File: src/rtl/sipo_deserializer_if.sv
// Serial-in / parallel-out bundle for sipo_deserializer.
// master = deserializer side, slave = serial source plus word consumer side.
interface sipo_deserializer_if #(
    parameter int unsigned WIDTH = 8
);
    localparam int unsigned CW = $clog2(WIDTH + 1);

    logic             Serial_In;
    logic             Serial_Valid_In;
    logic             Frame_Start_In;
    logic [WIDTH-1:0] Data_Out;
    logic             Data_Valid_Out;
    logic             Data_Ready_In;
    logic [CW-1:0]    Bit_Count_Out;
    logic             Overrun_Out;
    logic             Frame_Err_Out;
    logic             Status_Clear_In;

    modport master (
        input  Serial_In, Serial_Valid_In, Frame_Start_In, Data_Ready_In, Status_Clear_In,
        output Data_Out, Data_Valid_Out, Bit_Count_Out, Overrun_Out, Frame_Err_Out
    );

    modport slave (
        output Serial_In, Serial_Valid_In, Frame_Start_In, Data_Ready_In, Status_Clear_In,
        input  Data_Out, Data_Valid_Out, Bit_Count_Out, Overrun_Out, Frame_Err_Out
    );
endinterface

File: src/rtl/sipo_deserializer.sv
// Framed serial-to-parallel receiver with a registered valid/ready word output
// and sticky overrun / frame-error flags.
module sipo_deserializer #(
    parameter int unsigned WIDTH     = 8,
    parameter bit          MSB_FIRST = 1'b1
) (
    input  logic                Clk_In,
    input  logic                Reset_In,
    sipo_deserializer_if.master Ser_Bus
);
    localparam int unsigned CW = $clog2(WIDTH + 1);

    typedef enum logic {
        S_IDLE,
        S_SHIFT
    } state_t;

    state_t           r_state;
    state_t           w_state_nxt;
    logic [WIDTH-1:0] r_shift;
    logic [WIDTH-1:0] w_shift_nxt;
    logic [WIDTH-1:0] w_shift_in;
    logic [CW-1:0]    r_count;
    logic [CW-1:0]    w_count_nxt;
    logic [WIDTH-1:0] r_data;
    logic [WIDTH-1:0] w_data_nxt;
    logic             r_valid;
    logic             w_valid_nxt;
    logic             r_ovr;
    logic             w_ovr_nxt;
    logic             r_ferr;
    logic             w_ferr_nxt;
    logic             w_complete;
    logic             w_ovr_evt;
    logic             w_ferr_evt;

    // A plain shift is enough: by completion every position has been refilled,
    // so stale bits from an aborted or earlier word never reach Data_Out.
    assign w_shift_in = MSB_FIRST ? {r_shift[WIDTH-2:0], Ser_Bus.Serial_In}
                                  : {Ser_Bus.Serial_In, r_shift[WIDTH-1:1]};

    always_comb begin
        w_state_nxt = r_state;
        w_shift_nxt = r_shift;
        w_count_nxt = r_count;
        w_complete  = 1'b0;
        w_ferr_evt  = 1'b0;
        unique case (r_state)
            S_IDLE: begin
                if (Ser_Bus.Serial_Valid_In && Ser_Bus.Frame_Start_In) begin
                    w_shift_nxt = w_shift_in;
                    w_count_nxt = CW'(1);
                    w_state_nxt = S_SHIFT;
                end
            end
            S_SHIFT: begin
                if (Ser_Bus.Serial_Valid_In) begin
                    w_shift_nxt = w_shift_in;
                    if (Ser_Bus.Frame_Start_In) begin
                        w_ferr_evt  = 1'b1;
                        w_count_nxt = CW'(1);
                    end else if (r_count == CW'(WIDTH - 1)) begin
                        w_complete  = 1'b1;
                        w_count_nxt = '0;
                        w_state_nxt = S_IDLE;
                    end else begin
                        w_count_nxt = r_count + CW'(1);
                    end
                end
            end
            default: w_state_nxt = S_IDLE;
        endcase
    end

    always_comb begin
        w_data_nxt  = r_data;
        w_valid_nxt = r_valid && !Ser_Bus.Data_Ready_In;
        w_ovr_evt   = 1'b0;
        if (w_complete) begin
            // Output slot is free if empty or being accepted on this same edge.
            if (!r_valid || Ser_Bus.Data_Ready_In) begin
                w_data_nxt  = w_shift_nxt;
                w_valid_nxt = 1'b1;
            end else begin
                w_ovr_evt   = 1'b1;
            end
        end
        w_ovr_nxt  = w_ovr_evt  || (r_ovr  && !Ser_Bus.Status_Clear_In);
        w_ferr_nxt = w_ferr_evt || (r_ferr && !Ser_Bus.Status_Clear_In);
    end

    always_ff @(posedge Clk_In or posedge Reset_In) begin
        if (Reset_In) begin
            r_state <= S_IDLE;
            r_shift <= '0;
            r_count <= '0;
            r_data  <= '0;
            r_valid <= 1'b0;
            r_ovr   <= 1'b0;
            r_ferr  <= 1'b0;
        end else begin
            r_state <= w_state_nxt;
            r_shift <= w_shift_nxt;
            r_count <= w_count_nxt;
            r_data  <= w_data_nxt;
            r_valid <= w_valid_nxt;
            r_ovr   <= w_ovr_nxt;
            r_ferr  <= w_ferr_nxt;
        end
    end

    assign Ser_Bus.Data_Out       = r_data;
    assign Ser_Bus.Data_Valid_Out = r_valid;
    assign Ser_Bus.Bit_Count_Out  = r_count;
    assign Ser_Bus.Overrun_Out    = r_ovr;
    assign Ser_Bus.Frame_Err_Out  = r_ferr;

    a_count_range: assert property (@(posedge Clk_In) disable iff (Reset_In)
        r_count < CW'(WIDTH));

    a_hold_word: assert property (@(posedge Clk_In) disable iff (Reset_In)
        (r_valid && !Ser_Bus.Data_Ready_In) |=> (r_valid && $stable(r_data)));
endmodule

File: src/flat_wrapper.sv
// flat-port wrapper written by rule: the top's interface ports become plain ports
module sipo_deserializer_flat 
#(
    parameter int unsigned WIDTH     = 8,
    parameter bit          MSB_FIRST = 1'b1
)
  (Clk_In, Reset_In, Ser_Bus_Serial_In, Ser_Bus_Serial_Valid_In, Ser_Bus_Frame_Start_In, Ser_Bus_Data_Ready_In, Ser_Bus_Status_Clear_In, Ser_Bus_Data_Out, Ser_Bus_Data_Valid_Out, Ser_Bus_Bit_Count_Out, Ser_Bus_Overrun_Out, Ser_Bus_Frame_Err_Out);
  sipo_deserializer_if #(.WIDTH(WIDTH)) Ser_Bus_i ();
  input  logic Clk_In;
  input  logic Reset_In;
  input wire logic [$bits(Ser_Bus_i.Serial_In)-1:0] Ser_Bus_Serial_In;
  input wire logic [$bits(Ser_Bus_i.Serial_Valid_In)-1:0] Ser_Bus_Serial_Valid_In;
  input wire logic [$bits(Ser_Bus_i.Frame_Start_In)-1:0] Ser_Bus_Frame_Start_In;
  input wire logic [$bits(Ser_Bus_i.Data_Ready_In)-1:0] Ser_Bus_Data_Ready_In;
  input wire logic [$bits(Ser_Bus_i.Status_Clear_In)-1:0] Ser_Bus_Status_Clear_In;
  output wire logic [$bits(Ser_Bus_i.Data_Out)-1:0] Ser_Bus_Data_Out;
  output wire logic [$bits(Ser_Bus_i.Data_Valid_Out)-1:0] Ser_Bus_Data_Valid_Out;
  output wire logic [$bits(Ser_Bus_i.Bit_Count_Out)-1:0] Ser_Bus_Bit_Count_Out;
  output wire logic [$bits(Ser_Bus_i.Overrun_Out)-1:0] Ser_Bus_Overrun_Out;
  output wire logic [$bits(Ser_Bus_i.Frame_Err_Out)-1:0] Ser_Bus_Frame_Err_Out;
  assign Ser_Bus_i.Serial_In = Ser_Bus_Serial_In;
  assign Ser_Bus_i.Serial_Valid_In = Ser_Bus_Serial_Valid_In;
  assign Ser_Bus_i.Frame_Start_In = Ser_Bus_Frame_Start_In;
  assign Ser_Bus_i.Data_Ready_In = Ser_Bus_Data_Ready_In;
  assign Ser_Bus_i.Status_Clear_In = Ser_Bus_Status_Clear_In;
  assign Ser_Bus_Data_Out = Ser_Bus_i.Data_Out;
  assign Ser_Bus_Data_Valid_Out = Ser_Bus_i.Data_Valid_Out;
  assign Ser_Bus_Bit_Count_Out = Ser_Bus_i.Bit_Count_Out;
  assign Ser_Bus_Overrun_Out = Ser_Bus_i.Overrun_Out;
  assign Ser_Bus_Frame_Err_Out = Ser_Bus_i.Frame_Err_Out;
  sipo_deserializer #(.WIDTH(WIDTH), .MSB_FIRST(MSB_FIRST)) u_core (.Clk_In(Clk_In), .Reset_In(Reset_In), .Ser_Bus(Ser_Bus_i));
endmodule
File: config.mk
export PLATFORM = asap7
export DESIGN_NAME = sipo_deserializer_flat
export DESIGN_NICKNAME = d
export VERILOG_FILES = /design/src/rtl/sipo_deserializer_if.sv /design/src/rtl/sipo_deserializer.sv /design/src/flat_wrapper.sv
export SDC_FILE = /design/constraint.sdc
export NUM_CORES = 1
export LEC_CHECK = 0
export BUFFER_PORTS_ARGS = -buffer_cell BUFx2_ASAP7_75t_R
export CORE_ASPECT_RATIO = 0.75
export CORE_MARGIN = 1
export CORE_UTILIZATION = 58
export CORNER = WC
export CTS_BUF_LIST = BUFx2_ASAP7_75t_R BUFx4_ASAP7_75t_R BUFx8_ASAP7_75t_R
export CTS_CLUSTER_DIAMETER = 25
export DETAILED_ROUTE_END_ITERATION = 7
export PLACE_DENSITY = 0.82
export REMOVE_ABC_BUFFERS = 1
export SLEW_MARGIN = 20
export SYNTH_ARGS = -nofsm -noshare
export SYNTH_HDL_FRONTEND = slang
export SYNTH_SLANG_ARGS = --single-unit
File: constraint.sdc
# times in ps, capacitances in fF
create_clock -name Clk_In -period 450 [get_ports Clk_In]
set_input_delay 22.5 -clock Clk_In [delete_from_list [all_inputs] [get_ports Clk_In]]
set_output_delay 22.5 -clock Clk_In [all_outputs]
set_load 5 [all_outputs]
==> results of run 1 <==
[area by class of cell]
type	count	area (um2)	share of cell area (%)
multi-input cells	54	7.12	32.9
flip-flops and latches	24	9.10	42.1
clock buffers	3	0.219	1.01
inverters	21	1.04	4.79
repair buffers	29	2.11	9.78
tie cells	24	1.05	4.86
well taps	34	0.991	4.59
[cell usage after synthesis (all sizes together) (2+ instances only)]
master | number | share of area [%]
DFFASRHQN | 24 | 50
OAI22 | 2 | 1.6
BUF | 7 | 6.0
OA211 | 8 | 5.1
NOR2 | 2 | 1.3
INV | 21 | 5.6
AO21 | 5 | 2.5
OA21 | 8 | 4.4
AOI21 | 9 | 5.7
AO31 | 8 | 10
NAND2 | 3 | 1.4
AND4 | 2 | 1.2
[layer usage]
metal / track usage (%) / up-vias
M7: 0 / -
M6: 0 / 0
M5: 1.32 / 0
M4: 3.30 / 16
M3: 13.4 / 80
M2: 15.7 / 627
M1: - / 437
[worst reg2reg max path, delay by kind of cell (launching register included)]
family             cells  stage delay [ps]
AOI/OAI and AO/OA      1               54
DFF                    1              121
and+or+nand+nor        3              192
[registers in the layout, summed over array words and instances, names as in the netlist]
register,count
u_core.Ser_Bus.Bit_Count_Out,4
u_core.Ser_Bus.Frame_Err_Out,1
u_core.r_state,1
u_core.r_shift,8
u_core.Ser_Bus.Data_Out,8
u_core.Ser_Bus.Data_Valid_Out,1
u_core.Ser_Bus.Overrun_Out,1
[cells by family (layout without fill, tap and decap cells)]
family                 Yosys count  in the layout  synth area share, %
AO/OA/AOI/OAI                   43             43                 31.4
buffers and inverters           28             53                 11.5
flip-flops                      24             24                 49.5
other                            1             24                0.238
AND/OR/NAND/NOR                 11             11                 7.30
[where the power goes]
group	switching (mW)	leakage [nW]	internal, mW	total [mW]
Sequential	0.00806	57.3	0.0618	0.0699
Clock	0.0136	2.83	0.00542	0.0191
Combinational	0.0436	123	0.0337	0.0775
Total	0.0653	183	0.101	0.166
[path summary, 6_finish.rpt]
kind                       cells past startpoint  slack [ps]                                          end
setup / recovery                               4          58       u_core.Ser_Bus.Data_Out[0]$_DFFE_PP0P_
hold / removal                                 3           9  u_core.Ser_Bus.Bit_Count_Out[3]$_DFFE_PP0P_
setup reg to reg                               4          58       u_core.Ser_Bus.Data_Out[0]$_DFFE_PP0P_
hold reg to reg                                1          80                  u_core.r_shift[7]$_DFF_PP0_
max in group asynchronous                      5         325         u_core.Ser_Bus.Overrun_Out$_DFF_PP0_
min in group asynchronous                      4          21       u_core.Ser_Bus.Frame_Err_Out$_DFF_PP0_
==> impl_metrics.toml, run 1 <==
[status]
status = "complete, no violations"

[synthesis]
yosysSeqAreaShare_pct = 49.5
async_flop_share_pct = 100
synth_flop_cell = "DFFASRHQNx1"
netlist-cell-type-count = 30
syn-cell-area_um2 = 18.4
ys.warnings.count = 1
synthCells = 107
yosys_register_bits = 24
syn_avg_cell_area_um2 = 0.172

[clock_tree]
root_buffer = "BUFx2"
max-clock-path-buffers = 2
clkTransAtPathRegs_ps = 59
cts_tree = "built"
cts_max_level = 1
cts_resized = 0
numCtsBuffers = 3
clk_latency_ps = 71
cts_setup_buffers = 0
cts.hold.buffers_added = 5
numClockSinks = 24

[place]
placed_area_um2 = 20.9
hpwlAfterDp_um = 227
pre_cts_slack_ps = 71.0
io_buffers = 21
gp_congestion = 0.499
placedCellCount = 179

[floorplanning]
initial_core_util_pct = 62.3
die_h_um = 6.87
dieArea_um2 = 58.4
num_io_pins = 22
rows = 17
core_area_um2 = 29.5
dieWidth_um = 8.50

[setup_path]
reg2reg_from = "u_core.Ser_Bus.Bit_Count_Out[1]$_DFFE_PP0P_"
critical-path-top-delay-family = "simple AND/OR/NAND/NOR gates"
crit_fanout = 11
crit_buf_inv = 0
worstPathArrival_ps = 438
start_kind = "flop"
required_ps = 495
worstSetupEndpointType = "flop"
cp_slowest_stage_delay_ps = 121
path_cells = "NOR2x2, AND5x2, NAND3x1, OA21x2"
crit_slowest_cell = "DFFASRHQNx1"
setup.worst_path.start = "u_core.Ser_Bus.Bit_Count_Out[1]$_DFFE_PP0P_"
path_class = "flop to flop"

[flow_run]
cap_violations = 0

[timing]
setup_viol = 0
tightest_slew_ps = 146
tns_ps = 0
fin_skew_ps = 6.98
finalHoldViolations = 0
holdWs_ps = 8.79
min_period_ps = 392
maxSlewViolCount = 0
fmax_mhz = 2550
slew_headroom_pct = 54.5
post-route-period-util_pct = 87.2
setup_slack_ps = 57.8
rsz0062_at_grt = "no"

[route]
antenna_left = 0
drtIter0Drc = 34
firstDrtPassIters = 4
dr_total_vias = 1160
drc = 0
m2_length_um = 106
topRoutingLayerUsed = "M5"
routed_wl_um = 307
wl_m4_um = 38
vias_per_cell = 6.14
wire_per_inst_um = 1.62
wl_m3_um = 155

[pwr]
total_power_uw = 166
power_density_nw_per_um2 = 7700
leakage_nw = 183
ir_worst_vdd_mv = 1.96

[cells_and_area]
finalNetCount = 164
mostFrequentLayoutCells = "32 x BUFx2, 24 x DFFASRHQNx1, 24 x TIEHIx1"
final_common_cell = "BUFx2"
final_cell_area_um2 = 21.6
num_antenna_cells = 0
fill_cells = 142
drive_gt1_share_pct = 41.9
instances_no_fill = 189
synthToLayoutAreaGrowth_pct = 17.7
final_util_pct = 73.3

[grt]
grt_pass1_wl_um = 503
grt_pass1_vias = 1102
grt.total_usage_pct = 6.86
grt_overflow_total = 0
grt_max_degree = 21

[worst_hold_path]
hold_start = "Ser_Bus_Frame_Start_In"
min_path_type = "input port to flop"
Note: power is estimated with default switching activity, not from simulation.
==> run 2: changes to the inputs <==
--- a/config.mk
+++ b/config.mk
@@ -6,14 +6,16 @@
 export NUM_CORES = 1
 export LEC_CHECK = 0
 export BUFFER_PORTS_ARGS = -buffer_cell BUFx2_ASAP7_75t_R
+export CELL_PAD_IN_SITES_DETAIL_PLACEMENT = 1
+export CELL_PAD_IN_SITES_GLOBAL_PLACEMENT = 1
 export CORE_ASPECT_RATIO = 0.75
 export CORE_MARGIN = 1
-export CORE_UTILIZATION = 58
+export CORE_UTILIZATION = 43
 export CORNER = WC
 export CTS_BUF_LIST = BUFx2_ASAP7_75t_R BUFx4_ASAP7_75t_R BUFx8_ASAP7_75t_R
 export CTS_CLUSTER_DIAMETER = 25
 export DETAILED_ROUTE_END_ITERATION = 7
-export PLACE_DENSITY = 0.82
+export PLACE_DENSITY_LB_ADDON = 0.1
 export REMOVE_ABC_BUFFERS = 1
 export SLEW_MARGIN = 20
 export SYNTH_ARGS = -nofsm -noshare
==> constraint.sdc (replaced) <==
# times in ps, capacitances in fF
create_clock -name Clk_In -period 330 [get_ports Clk_In]
set_input_delay 16.5 -clock Clk_In [delete_from_list [all_inputs] [get_ports Clk_In]]
set_output_delay 16.5 -clock Clk_In [all_outputs]
set_load 5 [all_outputs]
==> run 2 against run 1 <==
Compared with the run above: the flow now finishes with violations (setup timing); largest power group unchanged; core utilization shrank 14 points; critical endpoint is now u_core.Ser_Bus.Data_Out[2]$_DFFE_PP0P_; maximum frequency grew 16%; first-iteration DRC count shrank 26%; routed wire length grew 24%; register-to-register slack lost 67 ps; largest cell class unchanged.
==> impl_metrics.toml, run 2 (synthesized netlist as in run 1, its figures left out) <==
[status]
status = "finished with violations"
violations = "setup timing"

[setup_path]
crit_slowest_cell = "DFFASRHQNx1"
worstSetupEndpointType = "flop"
path_class = "flop to flop"
critical-path-top-delay-family = "flip-flops"
ff2ff_setup_slack_ps = -9
crit_buf_inv = 1
start_kind = "flop"
cp_slowest_stage_delay_ps = 122
required_ps = 378
crit_fanout = 6
worstPathArrival_ps = 387
path_cells = "NOR2x2, AND5x2, BUFx6f, AO31x2, OA21x2"

[route]
dr_total_vias = 1294
vias_per_cell = 5.91
wire_per_inst_um = 1.74
routed_wl_um = 380
antenna_left = 0
drtIter0Drc = 25
drc = 0
firstDrtPassIters = 2

[flow_run]
cap_violations = 0

[cells_and_area]
fill_cells = 294
num_antenna_cells = 0
drive_gt1_share_pct = 50.3
mostFrequentLayoutCells = "45 x BUFx2, 24 x DFFASRHQNx1, 24 x TIEHIx1"
synthToLayoutAreaGrowth_pct = 31.4
final_cell_area_um2 = 24.1
seqCellArea_um2 = 9.10
multi_input_area_um2 = 7.30
finalNetCount = 187
final_common_cell = "BUFx2"

[worst_hold_path]
min_path_type = "input port to flop"

[floorplanning]
dieArea_um2 = 73.1
num_io_pins = 22
initial_core_util_pct = 45.3
core_area_um2 = 40.5
dieWidth_um = 9.55
die_h_um = 7.66
rows = 20

[timing]
setup_viol = 4
setup_slack_ps = -9.37
finalHoldViolations = 0
slew_headroom_pct = 49.1
min_period_ps = 339
fin_skew_ps = 7.02
post-route-period-util_pct = 103
fmax_mhz = 2950
tns_ps = -35.2
maxSlewViolCount = 0
tightest_slew_ps = 163
rsz0062_at_grt = "yes"

[grt]
grt_pass1_wl_um = 584
grt_max_degree = 25
grt_pass1_vias = 1231
grt.total_usage_pct = 6.41
grt_overflow_total = 0

[clock_tree]
max-clock-path-buffers = 2
numClockSinks = 24
cts_tree = "built"
root_buffer = "BUFx2"
clk_latency_ps = 72
cts_max_level = 1
clkTransAtPathRegs_ps = 62
numCtsBuffers = 3

[pwr]
ir_worst_vdd_mv = 2.51
power_density_nw_per_um2 = 10200
leakage_nw = 238

[place]
gp_congestion = 0.507
io_buffers = 21
placed_area_um2 = 22.2
hpwlAfterDp_um = 264
-- run 2: cell types whose count changed in the layout (fill, tap and decap cells not counted), sizes merged --
cell / change
BUF: +24
-- run 2: worst reg2reg max path: stages (launching register included) --
cell         delay, ps
DFFASRHQNx1        122
NOR2x2              26
AND5x2              65
BUFx6f              37
AO31x2              34
OA21x2              31
-- run 2: what timing repair did --
item	in CTS	in global routing
gates cloned	0	0
endpoints found under the setup margin	9	12
resized for setup	0	8
pin swaps	1	1
setup buffers	1	5
hold buffers	10	0
hold endpoints to repair	30	0
-- run 2: power breakdown --
| part | internal, mW | total, mW | leakage, nW | switching (mW) |
|---|---|---|---|---|
| logic | 0.0536 | 0.118 | 175 | 0.0646 |
| registers | 0.0842 | 0.0937 | 57.3 | 0.00937 |
| clock network | 0.0153 | 0.0350 | 6.13 | 0.0197 |
| total | 0.153 | 0.247 | 238 | 0.0936 |
-- run 2: final timing paths --
| kind | from | depth (start not counted) | to |
|---|---|---|---|
| max reg2reg | u_core.Ser_Bus.Bit_Count_Out[2]$_DFFE_PP0P_ | 5 | u_core.Ser_Bus.Data_Out[2]$_DFFE_PP0P_ |
| min | Ser_Bus_Serial_Valid_In | 4 | u_core.Ser_Bus.Bit_Count_Out[3]$_DFFE_PP0P_ |
| max in group asynchronous | Reset_In | 4 | u_core.r_shift[0]$_DFF_PP0_ |
| min reg2reg | u_core.Ser_Bus.Overrun_Out$_DFF_PP0_ | 1 | u_core.Ser_Bus.Overrun_Out$_DFF_PP0_ |
| max | u_core.Ser_Bus.Bit_Count_Out[2]$_DFFE_PP0P_ | 5 | u_core.Ser_Bus.Data_Out[2]$_DFFE_PP0P_ |
| min in group asynchronous | Reset_In | 4 | u_core.Ser_Bus.Bit_Count_Out[0]$_DFFE_PP0P_ |
-- run 2: routing by layer --
metal / share of wire (%) / GRT usage, % / vias to the layer above / routed length (um)
M5: 2.1 / 1.14 / 0 / 8
M2: 39 / 14.7 / 738 / 147
M4: 8.2 / 2.45 / 13 / 31
M6: 0 / 0 / 0 / 0
M3: 51 / 13.0 / 60 / 193
M7: 0 / 0 / - / 0
M1: - / - / 483 / -
-- run 2: per-stage QoR --
stage,total power [mW],std cells,worst slack (ps),utilization [%],hold slack [ps]
after global routing,0.256,219,-15.2,59.6,3.90
final,0.247,219,-9.37,59.6,5.43
after global placement,0.207,199,0.0468,54.9,36.7
after CTS,0.244,214,-9.76,57.8,3.18
after floorplan,0.178,123,-21.9,-,6.14
after detailed placement,0.208,199,-6.52,54.9,36.5
-- run 2: area by class of cell --
type | count | share of cell area (%)
tap | 40 | 4.83
timing repair buffer | 52 | 17.0
multi-input combinational | 54 | 30.3
tie | 24 | 4.35
sequential | 24 | 37.7
inverter | 21 | 4.23
clock buffer | 4 | 1.63
==> run 3: changes to the inputs <==
--- a/config.mk
+++ b/config.mk
@@ -5,12 +5,13 @@
 export SDC_FILE = /design/constraint.sdc
 export NUM_CORES = 1
 export LEC_CHECK = 0
+export ABC_AREA = 1
 export BUFFER_PORTS_ARGS = -buffer_cell BUFx2_ASAP7_75t_R
 export CELL_PAD_IN_SITES_DETAIL_PLACEMENT = 1
 export CELL_PAD_IN_SITES_GLOBAL_PLACEMENT = 1
 export CORE_ASPECT_RATIO = 0.75
 export CORE_MARGIN = 1
-export CORE_UTILIZATION = 43
+export CORE_UTILIZATION = 48
 export CORNER = WC
 export CTS_BUF_LIST = BUFx2_ASAP7_75t_R BUFx4_ASAP7_75t_R BUFx8_ASAP7_75t_R
 export CTS_CLUSTER_DIAMETER = 25
==> constraint.sdc (replaced) <==
# times in ps, capacitances in fF
create_clock -name Clk_In -period 320 [get_ports Clk_In]
set_input_delay 16 -clock Clk_In [delete_from_list [all_inputs] [get_ports Clk_In]]
set_output_delay 16 -clock Clk_In [all_outputs]
set_load 1 [all_outputs]
==> run 3 against run 2 <==
Compared with the run above: the flow still finishes with violations (setup timing); core utilization up 4.4 points; synthesized area up 14%; sequential cell count unchanged; die area up 1.5%; clock skew down 0.46 ps; combinational power down 14%; routed wire length up 5.8%; largest cell class is now multi-input combinational cells.
==> impl_metrics.toml, run 3 <==
[status]
status = "finished with violations"
violations = "setup timing"

[cells_and_area]
num_antenna_cells = 0
mostFrequentLayoutCells = "40 x BUFx2, 29 x INVx1, 24 x DFFASRHQNx1, 24 x TIEHIx1, 17 x OAI21x1"
instances_no_fill = 244
drive_gt1_share_pct = 35.3
synthToLayoutAreaGrowth_pct = 25.0
finalNetCount = 213
final_cell_area_um2 = 26.1
final_common_cell = "BUFx2"
fill_cells = 311

[setup_path]
worstPathArrival_ps = 380
crit_fanout = 5
crit_slowest_cell = "DFFASRHQNx1"
critPathMostFrequentCell = "NAND2x2"
path_class = "flop to flop"
path_cells = "BUFx3, BUFx6f, NAND2x2, NAND2x2, INVx2, NAND2x1, AND2x2, AND2x4"
worstSetupEndpointType = "flop"
cp_slowest_stage_delay_ps = 99
required_ps = 371
start_kind = "flop"

[route]
routed_wl_um = 402
vias_per_cell = 5.61
antenna_left = 0
firstDrtPassIters = 4
drtIter0Drc = 12
wire_per_inst_um = 1.65
drc = 0
dr_total_vias = 1370

[clock_tree]
cts_tree = "built"
clkTransAtPathRegs_ps = 57
numClockSinks = 24
cts_max_level = 1
clk_latency_ps = 71
max-clock-path-buffers = 2
numCtsBuffers = 3
root_buffer = "BUFx2"

[floorplanning]
dieArea_um2 = 74.2
dieWidth_um = 9.62
initial_core_util_pct = 51.2
die_h_um = 7.71
rows = 20
core_area_um2 = 40.8
num_io_pins = 22

[synthesis]
synthCells = 137
synth_area_leaders = "DFFASRHQNx1 44%, OAI21x1 9.5%, INVx1 6.3%, OAI22x1 5.6%, NAND2x2 4.2%"
ys.warnings.count = 1
synth_most_common_cell = "INVx1"
yosys_register_bits = 24
syn_avg_cell_area_um2 = 0.153
ys_top_cells_by_count = "30 x INVx1, 24 x DFFASRHQNx1, 17 x OAI21x1"
syn-cell-area_um2 = 20.9
synth_top_area_share_pct = 43.5
yosysSeqAreaShare_pct = 43.5
netlist-cell-type-count = 24
yosys.area.top_type = "DFFASRHQNx1"
async_flop_share_pct = 100
synth_flop_cell = "DFFASRHQNx1"

[timing]
setup_viol = 4
setup_slack_ps = -8.50
tightest_slew_ps = 164
min_period_ps = 328
slew_headroom_pct = 48.7
post-route-period-util_pct = 103
rsz0062_at_grt = "yes"
finalHoldViolations = 0
fin_skew_ps = 6.56
maxSlewViolCount = 0
fmax_mhz = 3040

[place]
pre_cts_slack_ps = -11.0
hpwlAfterDp_um = 302
gp_congestion = 0.497
io_buffers = 21
placed_area_um2 = 24.8
placedCellCount = 228

[grt]
grt_overflow_total = 0
grt_pass1_wl_um = 659
grt_pass1_vias = 1395
grt.total_usage_pct = 7.18
grt_max_degree = 25

[pwr]
ir_worst_vdd_mv = 2.67
p_sw_share_pct = 40.4
clockPowerShare_pct = 11.5
p_seq_share_pct = 44.5
leakage_nw = 259
power.internal_uw = 138
power_density_nw_per_um2 = 8860
switchingPower_uw = 93.3
combPwrFrac_pct = 44.0
total_power_uw = 231

[worst_hold_path]
min_path_type = "input port to flop"

[flow_run]
cap_violations = 0
==> run 3: cell count changes after synthesis, moves of 6 or more <==
cell / previous run / this run
OAI21x1: 1 / 17
OA211x2: 8 / 0
OA21x2: 8 / 1
INVx1: 18 / 30
OAI22x1: 2 / 8
AO31x2: 8 / 0
AOI21x1: 9 / 2
NAND2x2: 0 / 6
NOR2x1: 1 / 10
==> run 3: area by class of cell <==
type	count	area, um2	area share, %
multi-input cells	72	9.26	35.5
flip-flops and latches	24	9.10	34.8
repair buffers	43	3.34	12.8
inverters	38	1.98	7.59
well taps	40	1.17	4.47
tie cells	24	1.05	4.02
clock buffers	3	0.219	0.838
==> run 3: power groups by stage <==
stage	logic, mW	registers [mW]	clock network, mW
floorplan	0.0680	0.105	0
global placement	0.0949	0.104	0
detailed placement	0.0978	0.105	0
CTS	0.102	0.103	0.0277
global route	0.108	0.104	0.0291
finish	0.102	0.103	0.0266
==> run 3: stage by stage <==
step | setup TNS, ps | hold slack [ps] | util [%]
5_1_grt | -174 | 8.07 | 64.0
6_report | -16.5 | 7.36 | 64.0
3_5_place_dp | -78.5 | 35.8 | 60.8
2_1_floorplan | -715 | 5.64 | -
3_3_place_gp | 0 | 35.5 | 60.8
4_1_cts | -33.1 | 5.71 | 63.6
==> run 3: critical path, delay by kind of cell, from the launching register on <==
kind,cells,cell delay [ps]
flip-flops,1,99
AND/OR/NAND/NOR,5,124
buffers and inverters,3,84
==> run 3: what timing repair did <==
action,CTS,global route
gates resized for setup,2,1
endpoints found under the hold margin,21,0
endpoints found under the setup margin,17,17
hold buffers,7,0
setup buffers,5,1
pin swaps,8,7
==> run 3: cell families (layout without fill, tap and decap cells) <==
kind of cell | after synthesis | in the layout | synth area share (%)
flops | 24 | 24 | 43.5
buf+inv | 40 | 84 | 11.9
compound gates | 34 | 34 | 19.3
simple gates | 38 | 38 | 25.1
other cells | 1 | 24 | 0.209
==> run 3: path summary, 6_finish.rpt <==
| kind | startpoint | to | slack [ps] | cells past startpoint |
|---|---|---|---|---|
| max | u_core.r_state$_DFF_PP0_ | u_core.Ser_Bus.Bit_Count_Out[1]$_DFFE_PP0P_ | -8 | 8 |
| min | Ser_Bus_Data_Ready_In | u_core.Ser_Bus.Data_Valid_Out$_DFF_PP0_ | 7 | 5 |
| max reg2reg | u_core.r_state$_DFF_PP0_ | u_core.Ser_Bus.Bit_Count_Out[1]$_DFFE_PP0P_ | -8 | 8 |
| min reg2reg | u_core.Ser_Bus.Data_Out[4]$_DFFE_PP0P_ | u_core.Ser_Bus.Data_Out[4]$_DFFE_PP0P_ | 94 | 3 |
| max in group asynchronous | Reset_In | u_core.r_state$_DFF_PP0_ | 250 | 4 |
| min in group asynchronous | Reset_In | u_core.Ser_Bus.Overrun_Out$_DFF_PP0_ | 22 | 4 |
==> run 3: layer usage <==
metal	vias up	wire length [um]	track usage, %
M1	532	-	-
M2	769	149	15.6
M3	50	209	15.6
M4	19	30	2.49
M5	0	12	1.30
M6	0	0	0
M7	-	0	0
